<file path="config.mk">
export PLATFORM = asap7
export DESIGN_NAME = cmp_pipe_n
export DESIGN_NICKNAME = d
export VERILOG_FILES = /design/src/rtl/cmp_pkg.sv /design/src/rtl/cmp_lane.sv /design/src/rtl/cmp_pipe_n.sv
export SDC_FILE = /design/constraint.sdc
export NUM_CORES = 1
export LEC_CHECK = 0
export BUFFER_PORTS_ARGS = -buffer_cell BUFx2_ASAP7_75t_R
export CORE_MARGIN = 1.5
export CORE_UTILIZATION = 25
export CORNER = TC
export CTS_CLUSTER_SIZE = 20
export DETAILED_ROUTE_END_ITERATION = 8
export HOLD_SLACK_MARGIN = 5.0
export PLACE_DENSITY_LB_ADDON = 0.25
export SLEW_MARGIN = 25
export SYNTH_ARGS = -nofsm -noshare
export SYNTH_HDL_FRONTEND = slang
export SYNTH_SLANG_ARGS = --single-unit
</file>
<file path="constraint.sdc">
# times in ps, capacitances in fF
create_clock -name CLK -period 510 [get_ports CLK]
set_input_delay 51 -clock CLK [delete_from_list [all_inputs] [get_ports CLK]]
set_output_delay 51 -clock CLK [all_outputs]
set_load 2 [all_outputs]
</file>
<file path="src/rtl/cmp_pkg.sv">
// Shared types for the cmp_pipe_n comparator: op encoding and skid-buffer state.
package cmp_pkg;

  typedef enum logic [3:0] {
    CMP_EQ  = 4'd0,
    CMP_NE  = 4'd1,
    CMP_UGT = 4'd2,
    CMP_UGE = 4'd3,
    CMP_ULT = 4'd4,
    CMP_ULE = 4'd5,
    CMP_SGT = 4'd6,
    CMP_SGE = 4'd7,
    CMP_SLT = 4'd8,
    CMP_SLE = 4'd9
  } cmp_op_e;

  localparam logic [3:0] CMP_OP_LAST = 4'd9;

  typedef enum logic [1:0] {
    SK_EMPTY = 2'd0,
    SK_ONE   = 2'd1,
    SK_TWO   = 2'd2
  } skid_state_e;

endpackage

</file>
<file path="src/rtl/cmp_lane.sv">
// One combinational compare lane: res = a OP b, err flags a reserved op code.
module cmp_lane
  import cmp_pkg::*;
#(
  parameter int WIDTH = 8
) (
  input  logic [WIDTH-1:0] a,
  input  logic [WIDTH-1:0] b,
  input  logic [3:0]       op,
  output logic             res,
  output logic             err
);

  logic signed [WIDTH-1:0] sa;
  logic signed [WIDTH-1:0] sb;

  assign sa = a;
  assign sb = b;

  always_comb begin
    res = 1'b0;
    err = 1'b0;
    case (op)
      CMP_EQ:  res = (a == b);
      CMP_NE:  res = (a != b);
      CMP_UGT: res = (a > b);
      CMP_UGE: res = (a >= b);
      CMP_ULT: res = (a < b);
      CMP_ULE: res = (a <= b);
      CMP_SGT: res = (sa > sb);
      CMP_SGE: res = (sa >= sb);
      CMP_SLT: res = (sa < sb);
      CMP_SLE: res = (sa <= sb);
      default: err = 1'b1;
    endcase
  end

endmodule

</file>
<file path="src/rtl/cmp_pipe_n.sv">
// Multi-lane, multi-op comparator behind a 2-entry valid/ready skid buffer.
// Optional lane-0 true-result counter enabled by defining CMP_PIPE_STATS_EN.
module cmp_pipe_n
  import cmp_pkg::*;
#(
  parameter int WIDTH = 8,
  parameter int LANES = 1
) (
  input  logic                   CLK,
  input  logic                   ASYNCRESET,
  input  logic [LANES*WIDTH-1:0] I0,
  input  logic [LANES*WIDTH-1:0] I1,
  input  logic [3:0]             OP,
  input  logic                   I_VALID,
  output logic                   I_READY,
  output logic [LANES-1:0]       O,
  output logic                   O_ERR,
  output logic                   O_VALID,
  input  logic                   O_READY,
  output logic [31:0]            STAT_TRUE_CNT
);

  logic [LANES-1:0] new_res;
  logic [LANES-1:0] lane_err;
  logic             new_err;

  for (genvar k = 0; k < LANES; k++) begin : g_lane
    cmp_lane #(.WIDTH(WIDTH)) u_lane (
      .a  (I0[k*WIDTH +: WIDTH]),
      .b  (I1[k*WIDTH +: WIDTH]),
      .op (OP),
      .res(new_res[k]),
      .err(lane_err[k])
    );
  end

  assign new_err = |lane_err;

  skid_state_e      state_q, state_d;
  logic [LANES-1:0] m_res_q, m_res_d, s_res_q, s_res_d;
  logic             m_err_q, m_err_d, s_err_q, s_err_d;
  logic             rdy_q;
  logic             accept;
  logic             emit;

  assign O_VALID = (state_q != SK_EMPTY);
  assign O       = m_res_q;
  assign O_ERR   = m_err_q;
  assign I_READY = rdy_q;
  assign accept  = I_VALID & rdy_q;
  assign emit    = O_VALID & O_READY;

  always_comb begin
    state_d = state_q;
    m_res_d = m_res_q;
    m_err_d = m_err_q;
    s_res_d = s_res_q;
    s_err_d = s_err_q;
    case (state_q)
      SK_EMPTY: begin
        if (accept) begin
          state_d = SK_ONE;
          m_res_d = new_res;
          m_err_d = new_err;
        end
      end
      SK_ONE: begin
        if (accept && emit) begin
          m_res_d = new_res;
          m_err_d = new_err;
        end else if (accept) begin
          state_d = SK_TWO;
          s_res_d = new_res;
          s_err_d = new_err;
        end else if (emit) begin
          state_d = SK_EMPTY;
        end
      end
      SK_TWO: begin
        // I_READY is low here, so the only move is draining S into M.
        if (emit) begin
          state_d = SK_ONE;
          m_res_d = s_res_q;
          m_err_d = s_err_q;
        end
      end
      default: state_d = SK_EMPTY;
    endcase
  end

  always_ff @(posedge CLK or posedge ASYNCRESET) begin
    if (ASYNCRESET) begin
      state_q <= SK_EMPTY;
      m_res_q <= '0;
      m_err_q <= 1'b0;
      s_res_q <= '0;
      s_err_q <= 1'b0;
      rdy_q   <= 1'b0;
    end else begin
      state_q <= state_d;
      m_res_q <= m_res_d;
      m_err_q <= m_err_d;
      s_res_q <= s_res_d;
      s_err_q <= s_err_d;
      rdy_q   <= (state_d != SK_TWO);
    end
  end

`ifdef CMP_PIPE_STATS_EN
  logic [31:0] cnt_q, cnt_d;

  // Reserved ops force new_res to zero, so they never count.
  always_comb begin
    cnt_d = cnt_q;
    if (accept && new_res[0] && (cnt_q != 32'hFFFF_FFFF)) cnt_d = cnt_q + 32'd1;
  end

  always_ff @(posedge CLK or posedge ASYNCRESET) begin
    if (ASYNCRESET) cnt_q <= '0;
    else            cnt_q <= cnt_d;
  end

  assign STAT_TRUE_CNT = cnt_q;
`else
  assign STAT_TRUE_CNT = 32'd0;
`endif

endmodule

</file>
# Word level (Yosys, flattened, before mapping)

Cells that the tools add are included.

Register bits after elaboration: 7
Input port bits: 24

Muxes and demuxes: 16
$lt $le $gt $ge: 8
Bitwise gates (word level): 3
Reduce and logical (&&, ||, !) cells: 8
Equal/unequal tests: 17

Operator list:

| operator             | count |
|---|---|
| $eq A4 B3 Y1 const B | 4 |
| $ge A8 B8 Y1         | 2 |
| $gt A8 B8 Y1         | 2 |
| $le A8 B8 Y1         | 2 |
| $lt A8 B8 Y1         | 2 |
| $mux W2              | 5 |
| $pmux W1 S10         | 1 |
| $reduce_or A10 Y1    | 1 |
| $eq A4 B2 Y1 const B | 2 |
| $eq A4 B4 Y1 const B | 2 |
| $eq A8 B8 Y1         | 1 |
| $ne A2 B2 Y1 const B | 4 |
| $ne A8 B8 Y1         | 1 |
| $mux W1              | 7 |
| $pmux W1 S3          | 2 |
| $pmux W2 S3          | 1 |
| $eq A4 B1 Y1 const B | 1 |
| $logic_not A4 Y1     | 1 |
| $reduce_and A4 Y1    | 1 |
| $reduce_and A3 Y1    | 1 |
| $reduce_bool A3 Y1   | 1 |
| $and A1 B1 Y1        | 2 |
| $eq A2 B1 Y1 const B | 1 |
| $eq A2 B2 Y1 const B | 1 |
| other kinds (4)      | 4 |

# Longest topological paths before layout

Gate-level depths: netlist of the first run.

Word-level depth: 7
Gate-level depth with buffers: 8

# By module

Synthesis of the first run repeated with hierarchy kept, for this count alone.

Cells, all modules: 140
Area, all modules: 15.309 um2

By module, submodules not included:

| module     | sequential area each (um2) | area each (um2) | cells each | instances |
|---|---|---|---|---|
| cmp_pipe_n | 2.654                      | 8.311           | 75         | 1 |
| cmp_lane   | 0.000                      | 6.998           | 65         | 1 |

# Worst setup path before layout of the first run

No wires, ideal clock.

Kind: in2reg
Start point: in I0[7]
End point: reg s_res_q
Setup slack: 230.1 ps
Cell stages on the path: 8
Required time: 491.0 ps
Library setup time: 19.0 ps
Arrival: 260.9 ps
Buffers on the path: 1
Cell sequence: BUFx6f XNOR2x1 OA211x2 AO22x2 AOI21x1 OA22x2 AO32x1 OA31x2

Cells in the longest elaborated chain, start to end: 2

Ends and longest elaborated chain:

| what                                       | RTL line          | source |
|---|---|---|
| start: declaration                         | cmp_pipe_n.sv:11  | `input logic [LANES*WIDTH-1:0] I0,` |
| $le A8 B8 Y1, or another cell as far along | cmp_lane.sv:33    | `CMP_SLE: res = (sa <= sb);` |
| $pmux W1 S10 (*)                           | cmp_lane.sv:23    | `case (op)` |
| end signal: assignment                     | cmp_pipe_n.sv:103 | `s_res_q <= s_res_d;` |
| end: declaration                           | cmp_pipe_n.sv:40  | `logic [LANES-1:0] m_res_q, m_res_d, s_res_q, s_res_d;` |

Mark *: on every way between the ends. The rest lies on a longest branch, timed or not.
A chain may end at the register's enable or synchronous reset.

# Worst setup path in the final report of the first run

Start point: in I0[6]
End point: reg s_res_q

Same word-level chain as after synthesis.

==> results of run 1 <==
-- Yosys cell counts (all sizes together) --
cell       number  share of area
AOI211          1          0.013
AO31            2          0.034
OR2             4          0.025
AO21            4          0.025
AND3            6          0.039
OA31            2          0.032
AO22            3          0.030
OA211           2          0.017
DFFASRHQN       7           0.19
AO211           1          0.017
AND4            1         0.0074
INV            20          0.063
OA21            2          0.015
AOI221          1          0.015
AOI21           5          0.042
NOR2            2          0.013
AND2            5          0.032
BUF            33           0.18
TIEHI           1         0.0032
NAND2           6          0.038
OA22            1          0.011
OAI21           1         0.0084
MAJ             1         0.0095
OR3             1         0.0063
XNOR2           8          0.095
TIELO           1         0.0032
XOR2            1          0.012
AO32            3          0.025
-- how the worst min path moves through the flow --
stage	startpoint	slack, ps	depth (start not counted)	end
after floorplan	ASYNCRESET	45	1	I_READY
after global placement	O_ERR	58	1	O_ERR
after detailed placement	O_ERR	58	1	O_ERR
after CTS	ASYNCRESET	23	2	state_q[0]
after global routing	ASYNCRESET	24	2	state_q[0]
final	ASYNCRESET	23	2	state_q[0]
-- worst register-to-register path, delay by kind of cell, from the launching register on --
kind,cells,stage delay (ps)
AO/OA/AOI/OAI,3,68
flip-flops,1,76
AND/OR/NAND/NOR,3,77
-- cells by family after synthesis --
group,count (synthesis),share of synthesized area
AOI/OAI and AO/OA,28,0.2827
xor gates and xnor gates,9,0.1065
adders and majority gates,1,0.009494
buffers and inverters,53,0.2426
DFF,7,0.1920
other,2,0.006329
and+or+nand+nor,25,0.1603
-- per-layer routing --
metal,up-vias,global-route usage,part of all wire
M7,-,0,0
M1,406,-,-
M5,0,0.02813,0.15
M2,475,0.06066,0.39
M6,0,0,0
M4,35,0.01837,0.11
M3,69,0.04367,0.35
-- layout make-up --
cell class	instances	area (um^2)
clock buffer	4	0.2916
tie	39	1.706
tap	54	1.575
inverter	20	0.8748
timing repair buffer	27	1.968
fill	301	37.14
multi-input combinational	63	7.727
sequential	7	2.654
-- per-stage QoR --
step,total power [uW],util,setup slack [ps],hold WS [ps],std cells
after floorplan,75.80,-,230.1,44.58,162
after global placement,83.89,0.3060,205.6,58.12,210
after detailed placement,83.80,0.3060,205.2,58.44,210
after CTS,97.77,0.3114,244.5,23.38,214
after global routing,101.9,0.3114,240.4,23.66,214
final,96.89,0.3114,243.8,23.14,214
-- power groups by stage --
stage               Clock (uW)  Combinational [uW]  Sequential (uW)
detailed placement           0                50.6             33.2
global placement             0                50.7             33.2
floorplan                    0                43.5             32.3
finish                    13.9                50.3             32.6
global route              15.1                53.5             33.3
CTS                       14.3                50.7             32.8
-- registers in the layout, summed over array words and instances (netlist names) --
name	cells
s_res_q	1
state_q	2
O	1
s_err_q	1
O_ERR	1
I_READY	1
==> run metrics, run 1 <==
Crit Reg-Reg Startpoint=state_q[0]; Worst R2R Setup Slack=273 ps; clock power share=0.144; Post-DP HPWL=about 250 um; CP max stage delay=39 ps; Total Wirelength=266 um; buffer count from post-CTS setup fixing=0; core region area=about 54 um^2; Die Span Y=10.44 um; Via Count=approximately 990; Rel. slew slack=0.8126; Final #Nets=185; DR pass1 iterations=2; Seq/Total Area, Yosys=0.1920; Placer Congestion=0.4802; # Max-Cap Violations=0; die area=108.9 um^2; Mapped Cells=125; routed len/inst=1.243 um; Reg clk slew, reported paths=15 ps; Int Power=60.03 uW; CTS tree=done; layout cell share with drive strength beyond 1=0.3750; first-pass GRT wire length=423 um; CP Data Required Time=~530 ps; Initial Util=0.2563; Yosys reg bits=7; WP depth=8; pwr/cell area=5768 nW/um^2; I/O pins=60; M2 Wirelength=105 um; Die X=approximately 10 um; largest net degree at the start of global routing=8; total track usage=0.02993; Layout area overhead=21.52%; crit end category=flop; YS warnings=1; Avg Inst Size Synth=0.1106 um^2; net switching power=36.85 uW; Max Clock Freq=3757 MHz; M3 wire length=a little over 90 um; CP arrival=286 ps; # diodes=0; Final period util=0.5219; commonest cells after routing, fill and taps aside=TIELOx1, BUFx2, INVx1, DFFASRHQNx1, TIEHIx1; r2r worst-path depth=6; min Tclk post-route=approximately 270 ps; max-slew violation count=0; Area after DPL=approximately 17 um^2; post-route antenna net violation count=0; number of global-route vias before repair=972; crit path capture=s_res_q; post-cts resize count=0; leakage power=0.009592 uW; vias per inst=around 4.6; crit path cell chain=BUFx2 > XNOR2x2 > OA211x2 > AO22x2 > AOI21x1 > OA22x2 > AO32x1 > OA31x2; root buf cell=BUFx2; final hold viol count=0; worst path bufs/invs=1; clock latency on the worst-skew pair=around 37 ps; Hold-fix buffers, CTS=0; Setup-failing EPs final=0; share of power burned in registers=0.337; CP max-delay cell=OA211x2; crit path kind=in2reg; Congestion Overflow GR=0; # DRC=0; RR Endpoint=O; switching share of power=0.3803; crit-path max FO=3; Netlist Area Pre-Place=13.82 um^2; most common cell after layout, fill and taps aside=TIELOx1; Iteration-0 DRC Markers=5; Layout Skew=1.783 ps; Row Count=27; Worst setup SP type=input port; IO Port Bufs=27; Max VDD drop=0.8435 mV; Max Root-Sink Buffers=2; Gate power share=0.519; routed wl M4=28 um; post-route cell area=16.80 um^2; Crit. Startpoint=I0[6]; RSZ-0062 raised after global routing=false; CTS H-tree lvls=1; worst slew pin tran=roughly 60 ps; unique cell type count in the Yosys netlist=32; Worst Hold Class=in2async; delay-heaviest family, CP=compound AO/OA/AOI/OAI gates; Final TNS setup=0 ps; status=completed; CTS Buf Count=3; clock sink count=7
No activity file was read; power rests on OpenSTA's default activity.
==> inputs of run 2 (changes only) <==
ABC_AREA = 1   (was unset)
clock period = 260 ps   (was 510 ps; I/O delays follow)
==> run metrics, run 2 <==
status=completed; Rel. slew slack=0.8141 (+0.001558); Die Span Y=11.63 um (+11%); root buf cell=BUFx2; routed len/inst=1.145 um (-7.9%); CTS H-tree lvls=1 (unchanged); Synth Flop Type=DFFASRHQNx1; YS warnings=1 (unchanged); Row Count=31 (+15%); largest net degree at the start of global routing=8 (unchanged); core region area=71.86 um^2 (+33%); Final #Nets=260 (+41%); pwr/cell area=8234 nW/um^2 (+43%); post-synth top area share=0.1425 (-0.04946); Iteration-0 DRC Markers=7 (+2); Via Count=1,318 (+34%); CP max-delay cell=DFFASRHQNx1; Avg Inst Size Synth=0.1017 um^2 (-8.0%); Setup-failing EPs final=0 (unchanged); RSZ-0062 raised after global routing=false; buffer count from post-CTS setup fixing=0 (unchanged); Seq/Total Area, Yosys=0.1425 (-0.04946); Layout area overhead=25.76%; # Max-Cap Violations=0 (unchanged); delay-heaviest family, CP=compound AO/OA/AOI/OAI gates; Max Root-Sink Buffers=2 (unchanged); I/O pins=60 (unchanged); crit path cell chain=INVx1 > OR3x1 > AO21x1 > INVx1 > OA211x2 > AO21x1; Final TNS setup=0 ps (unchanged); final hold viol count=0 (unchanged); Max Clock Freq=roughly 4300 MHz; WP depth=6 (-2); clock sink count=7 (unchanged); most frequent cells after synthesis=BUFx2, INVx1, NAND2x1; largest area contributor in the netlist=DFFASRHQNx1; Congestion Overflow GR=0 (unchanged); Worst R2R Setup Slack=30 ps (-243 ps); M3 wire length=136 um (+48%); CTS tree=done; Area after DPL=23.05 um^2 (+40%); Max VDD drop=1.800 mV (+110%); number of global-route vias before repair=1,374 (+41%); M2 Wirelength=126 um (+20%); Netlist Area Pre-Place=18.62 um^2 (+35%); Post-synth ARST share=1.000 (unchanged); CP arrival=250 ps (-35 ps); post-route antenna net violation count=0 (unchanged); post-cts resize count=0 (unchanged); Final Core Density=0.3258 (+0.01439); post-route cell area=23.42 um^2 (+39%); vias per inst=4.438 (-3.6%); # diodes=0 (unchanged); CP Data Required Time=280 ps (-249 ps); largest cells by area after synthesis=DFFASRHQNx1, BUFx2, NAND2x1; Mapped Cells=183 (+46%); worst path bufs/invs=2 (+1); number of flip-flops under the largest register name=2 (unchanged); leakage power=0.01508 uW (+57%); Worst setup SP type=flop; Post-DP HPWL=327.5 um (+32%); Die X=11.63 um (+11%); Initial Util=0.2591 (+0.002793); CP max stage delay=68 ps (+29 ps); worst slew pin tran=59.47 ps (-0.4985 ps); Yosys reg bits=7 (unchanged); first-pass GRT wire length=584 um (+38%); worst slack at placement=-4.547 ps (-209.7 ps); crit end category=flop; total track usage=0.03238 (+0.002448); crit-path max FO=5 (+2); Hold Slack=14.78 ps (-8.356 ps); Reg with most FFs=state_q; crit path kind=reg2reg; DR pass1 iterations=3 (+1); r2r worst-path depth=6 (unchanged); commonest cells after routing, fill and taps aside=INVx1, TIELOx1, BUFx2, NAND2x1, NOR2x1; min Tclk post-route=about 230 ps; routed wl M4=34 um (+21%); die area=135.2 um^2 (+24%); Layout Skew=1.904 ps (+0.1209 ps); # DRC=0 (unchanged); Final WS setup=29.60 ps (-214.2 ps); Worst Hold Class=in2async; Final period util=0.8862; Reg clk slew, reported paths=16 ps (about the same); unique cell type count in the Yosys netlist=26 (-19%); max-slew violation count=0 (unchanged); CTS Buf Count=3 (unchanged); Placer Congestion=0.4827 (+0.52%); IO Port Bufs=27 (unchanged); Total Wirelength=340 um (+28%); clock latency on the worst-skew pair=37 ps (about the same); layout cell share with drive strength beyond 1=0.2894 (-0.08564)
[run 2: cell types whose count changed in the layout (fill, tap and decap cells not counted), sizes merged, moves of 4 or more]
cell,previous run,this run
OR3,1,5
AND3,6,1
OR2,4,0
INV,20,34
NOR2,2,19
AOI21,5,12
NAND2,6,26
OAI21,1,14
BUF,31,47
[run 2: final timing paths]
| kind | to | startpoint |
|---|---|---|
| min in group CLK | state_q[0] | I_VALID |
| worst max register to register | O_ERR | state_q[1] |
| worst min-delay path | O_ERR | ASYNCRESET |
| max in group asynchronous | state_q[0] | ASYNCRESET |
| worst max-delay path | O_ERR | state_q[1] |
| worst min register to register | s_res_q | s_res_q |
[run 2: cells by family (layout without fill, tap and decap cells)]
group,Yosys count,count (layout),synth area share
XOR/XNOR,12,12,0.1088
AND/OR/NAND/NOR,61,61,0.3289
other,2,39,0.004699
AO/OA/AOI/OAI,35,35,0.2075
flip-flops,7,7,0.1425
buffers and inverters,66,81,0.2075
[run 2: report_power, final]
part | switching, uW | internal, uW | leakage, uW
clock network | 12.1 | 15.5 | 0.000273
logic | 64.6 | 47.5 | 0.0136
registers | 7.40 | 45.7 | 0.00118
total | 84.1 | 109 | 0.0151
[run 2: layout make-up]
cell class,count,area (um^2)
inverter,34,1.531
clock buffer,4,0.2916
fill,416,48.45
timing repair buffer,43,3.412
multi-input combinational,108,12.01
sequential,7,2.654
tap,62,1.808
tie,39,1.706
[run 2: metal layers]
metal	vias to the layer above	track usage	share of wire
M3	74	0.05723	0.40
M6	0	0	0
M5	0	0.02274	0.12
M2	624	0.06381	0.37
M4	36	0.01675	0.10
M1	584	-	-
M7	-	0	0
[run 2: tightest hold or removal path: cells and delay by family]
kind                   cells  cell delay [ps]
buffers and inverters      3               58
[run 2: repair_timing]
action                                  in CTS  in global routing
hold endpoints to repair                     7                  0
hold buffers                                 1                  0
endpoints found under the setup margin       0                  0
[run 2: through the flow]
step / total power (uW) / cells
detailed placement: 167.0 / 292
CTS: 195.3 / 297
global route: 203.6 / 297
global placement: 166.4 / 292
finish: 192.8 / 297
floorplan: 142.7 / 220
==> inputs of run 3 (changes only) <==
--- a/config.mk
+++ b/config.mk
@@ -19,2 +19,3 @@
 export SYNTH_HDL_FRONTEND = slang
 export SYNTH_SLANG_ARGS = --single-unit
+export TNS_END_PERCENT = 5
==> constraint.sdc (replaced) <==
# times in ps, capacitances in fF
create_clock -name CLK -period 260 [get_ports CLK]
set_input_delay 13 -clock CLK [delete_from_list [all_inputs] [get_ports CLK]]
set_output_delay 13 -clock CLK [all_outputs]
set_load 2 [all_outputs]
==> run metrics, run 3 (synthesis results as in run 2) <==
Layout Skew=2.669 ps (+0.7654 ps); CP max stage delay=68 ps (about the same); clock sink count=7 (unchanged); Max Root-Sink Buffers=2 (unchanged); min Tclk post-route=221.1 ps (-9.297 ps); status=completed; Congestion Overflow GR=0 (unchanged); Via Count=1,281 (-2.8%); clock latency on the worst-skew pair=38 ps (about the same); core region area=71.86 um^2 (unchanged); crit path kind=reg2reg; post-cts resize count=0 (unchanged); post-route antenna net violation count=0 (unchanged); commonest cells after routing, fill and taps aside=BUFx2, INVx1, TIELOx1, NAND2x1, NOR2x1; Die Span Y=11.63 um (unchanged); Setup-failing EPs final=0 (unchanged); max-slew violation count=0 (unchanged); # Max-Cap Violations=0 (unchanged); die area=135.2 um^2 (unchanged); CTS tree=done; worst slew pin tran=58.27 ps (-1.206 ps); first-pass GRT wire length=564 um (-3.4%); total track usage=0.03144 (-0.0009348); CP arrival=240 ps (-10 ps); I/O pins=60 (unchanged); number of flip-flops under the largest register name=2 (unchanged); M2 Wirelength=117 um (-7.1%); # diodes=0 (unchanged); DR pass1 iterations=2 (-1); Max Clock Freq=4523 MHz (+4.2%); worst path bufs/invs=2 (unchanged); CP max-delay cell=DFFASRHQNx1; r2r worst-path depth=6 (unchanged); WP depth=6 (unchanged); CTS Buf Count=3 (unchanged); Reg with most FFs=state_q; Placer Congestion=0.4761 (-1.4%); root buf cell=BUFx2; Reg clk slew, reported paths=16 ps (about the same); M3 wire length=142 um (+4.4%); layout cell share with drive strength beyond 1=0.2545 (-0.03490); Iteration-0 DRC Markers=10 (+3); Worst Hold Class=in2async; Crit Reg-Reg Startpoint=state_q[1]; Final #Nets=249 (-4.2%); Row Count=31 (unchanged); Worst R2R Setup Slack=39 ps (+9 ps); Total Wirelength=336 um (-1.2%); Rel. slew slack=0.8179 (+0.003770); routed len/inst=1.175 um (+2.6%); number of global-route vias before repair=1,348 (-1.9%); delay-heaviest family, CP=flip-flops; routed wl M4=34 um (unchanged); pwr/cell area=8502 nW/um^2 (+3.3%); Crit. Startpoint=state_q[1]; leakage power=0.01360 uW (-9.8%); Worst setup SP type=flop; Die X=11.63 um (unchanged); vias per inst=4.479 (+0.93%); most common cell after layout, fill and taps aside=BUFx2; Hold Slack=17.58 ps (+2.800 ps); final hold viol count=0 (unchanged); Final Core Density=0.3112 (-0.01461); Max VDD drop=1.774 mV (-1.4%); Final TNS setup=0 ps (unchanged); # DRC=0 (unchanged); crit path cell chain=INVx1 > OR3x1 > OR3x1 > INVx1 > OAI21x1 > OAI21x1; Layout area overhead=20.12%; largest net degree at the start of global routing=8 (unchanged); Post-DP HPWL=324.5 um (-0.92%); Initial Util=0.2591 (unchanged); Multi-input gate area=12.01 um^2 (unchanged); RSZ-0062 raised after global routing=false; crit end category=flop; crit-path max FO=4 (-1); register area=2.654 um^2 (unchanged); CTS H-tree lvls=1 (unchanged); Final period util=0.8504 (-0.03576); Filler cells=400 (-3.8%); CP Data Required Time=279 ps (about the same); IO Port Bufs=27 (unchanged)
-- run 3: tightest hold or removal path, stage by stage --
cell and delay, ps:
BUFx2 15, BUFx2 17, BUFx2 17, INVx1 26
-- run 3: per-stage QoR --
stage | area [um^2] | std cells | setup WS, ps | power [uW]
3_3_place_gp | 21.86 | 279 | 6.802 | 163.7
4_1_cts | 22.37 | 286 | 36.98 | 192.1
6_report | 22.37 | 286 | 38.90 | 190.2
3_5_place_dp | 21.86 | 279 | 4.295 | 164.1
2_1_floorplan | 20.24 | 220 | 30.91 | 142.7
5_1_grt | 22.37 | 286 | 27.90 | 200.1
-- run 3: layer usage --
metal  vias to the layer above  track usage  share of wire
M1                         563            -              -
M2                         617      0.05953           0.35
M4                          36      0.01734           0.10
M3                          65      0.05791           0.42
M7                           -            0              0
M6                           0            0              0
M5                           0      0.02062           0.12
-- run 3: repair_timing --
item | in CTS | in global routing
setup endpoints to repair | 0 | 0
endpoints found under the hold margin | 8 | 0
hold buffers | 3 | 0
setup buffers | 0 | 0
-- run 3: final timing paths --
kind / to
worst max-delay path: s_res_q
worst min-delay path: O_ERR
worst max register to register: s_res_q
worst min register to register: s_res_q
max in group asynchronous: I_READY
min in group CLK: state_q[0]
-- run 3: where the power goes --
part           total (uW)  internal [uW]  switching (uW)
Combinational         110           45.4            64.2
Sequential           53.2           45.7            7.49
Clock                27.4           15.5            11.9
-- run 3: cell type report --
type                       instances  area share
clock buffer                       4     0.01304
inverter                          34     0.06845
multi-input combinational        108      0.5372
sequential                         7      0.1186
tap                               62     0.08083
tie                               39     0.07627
timing repair buffer              32      0.1056
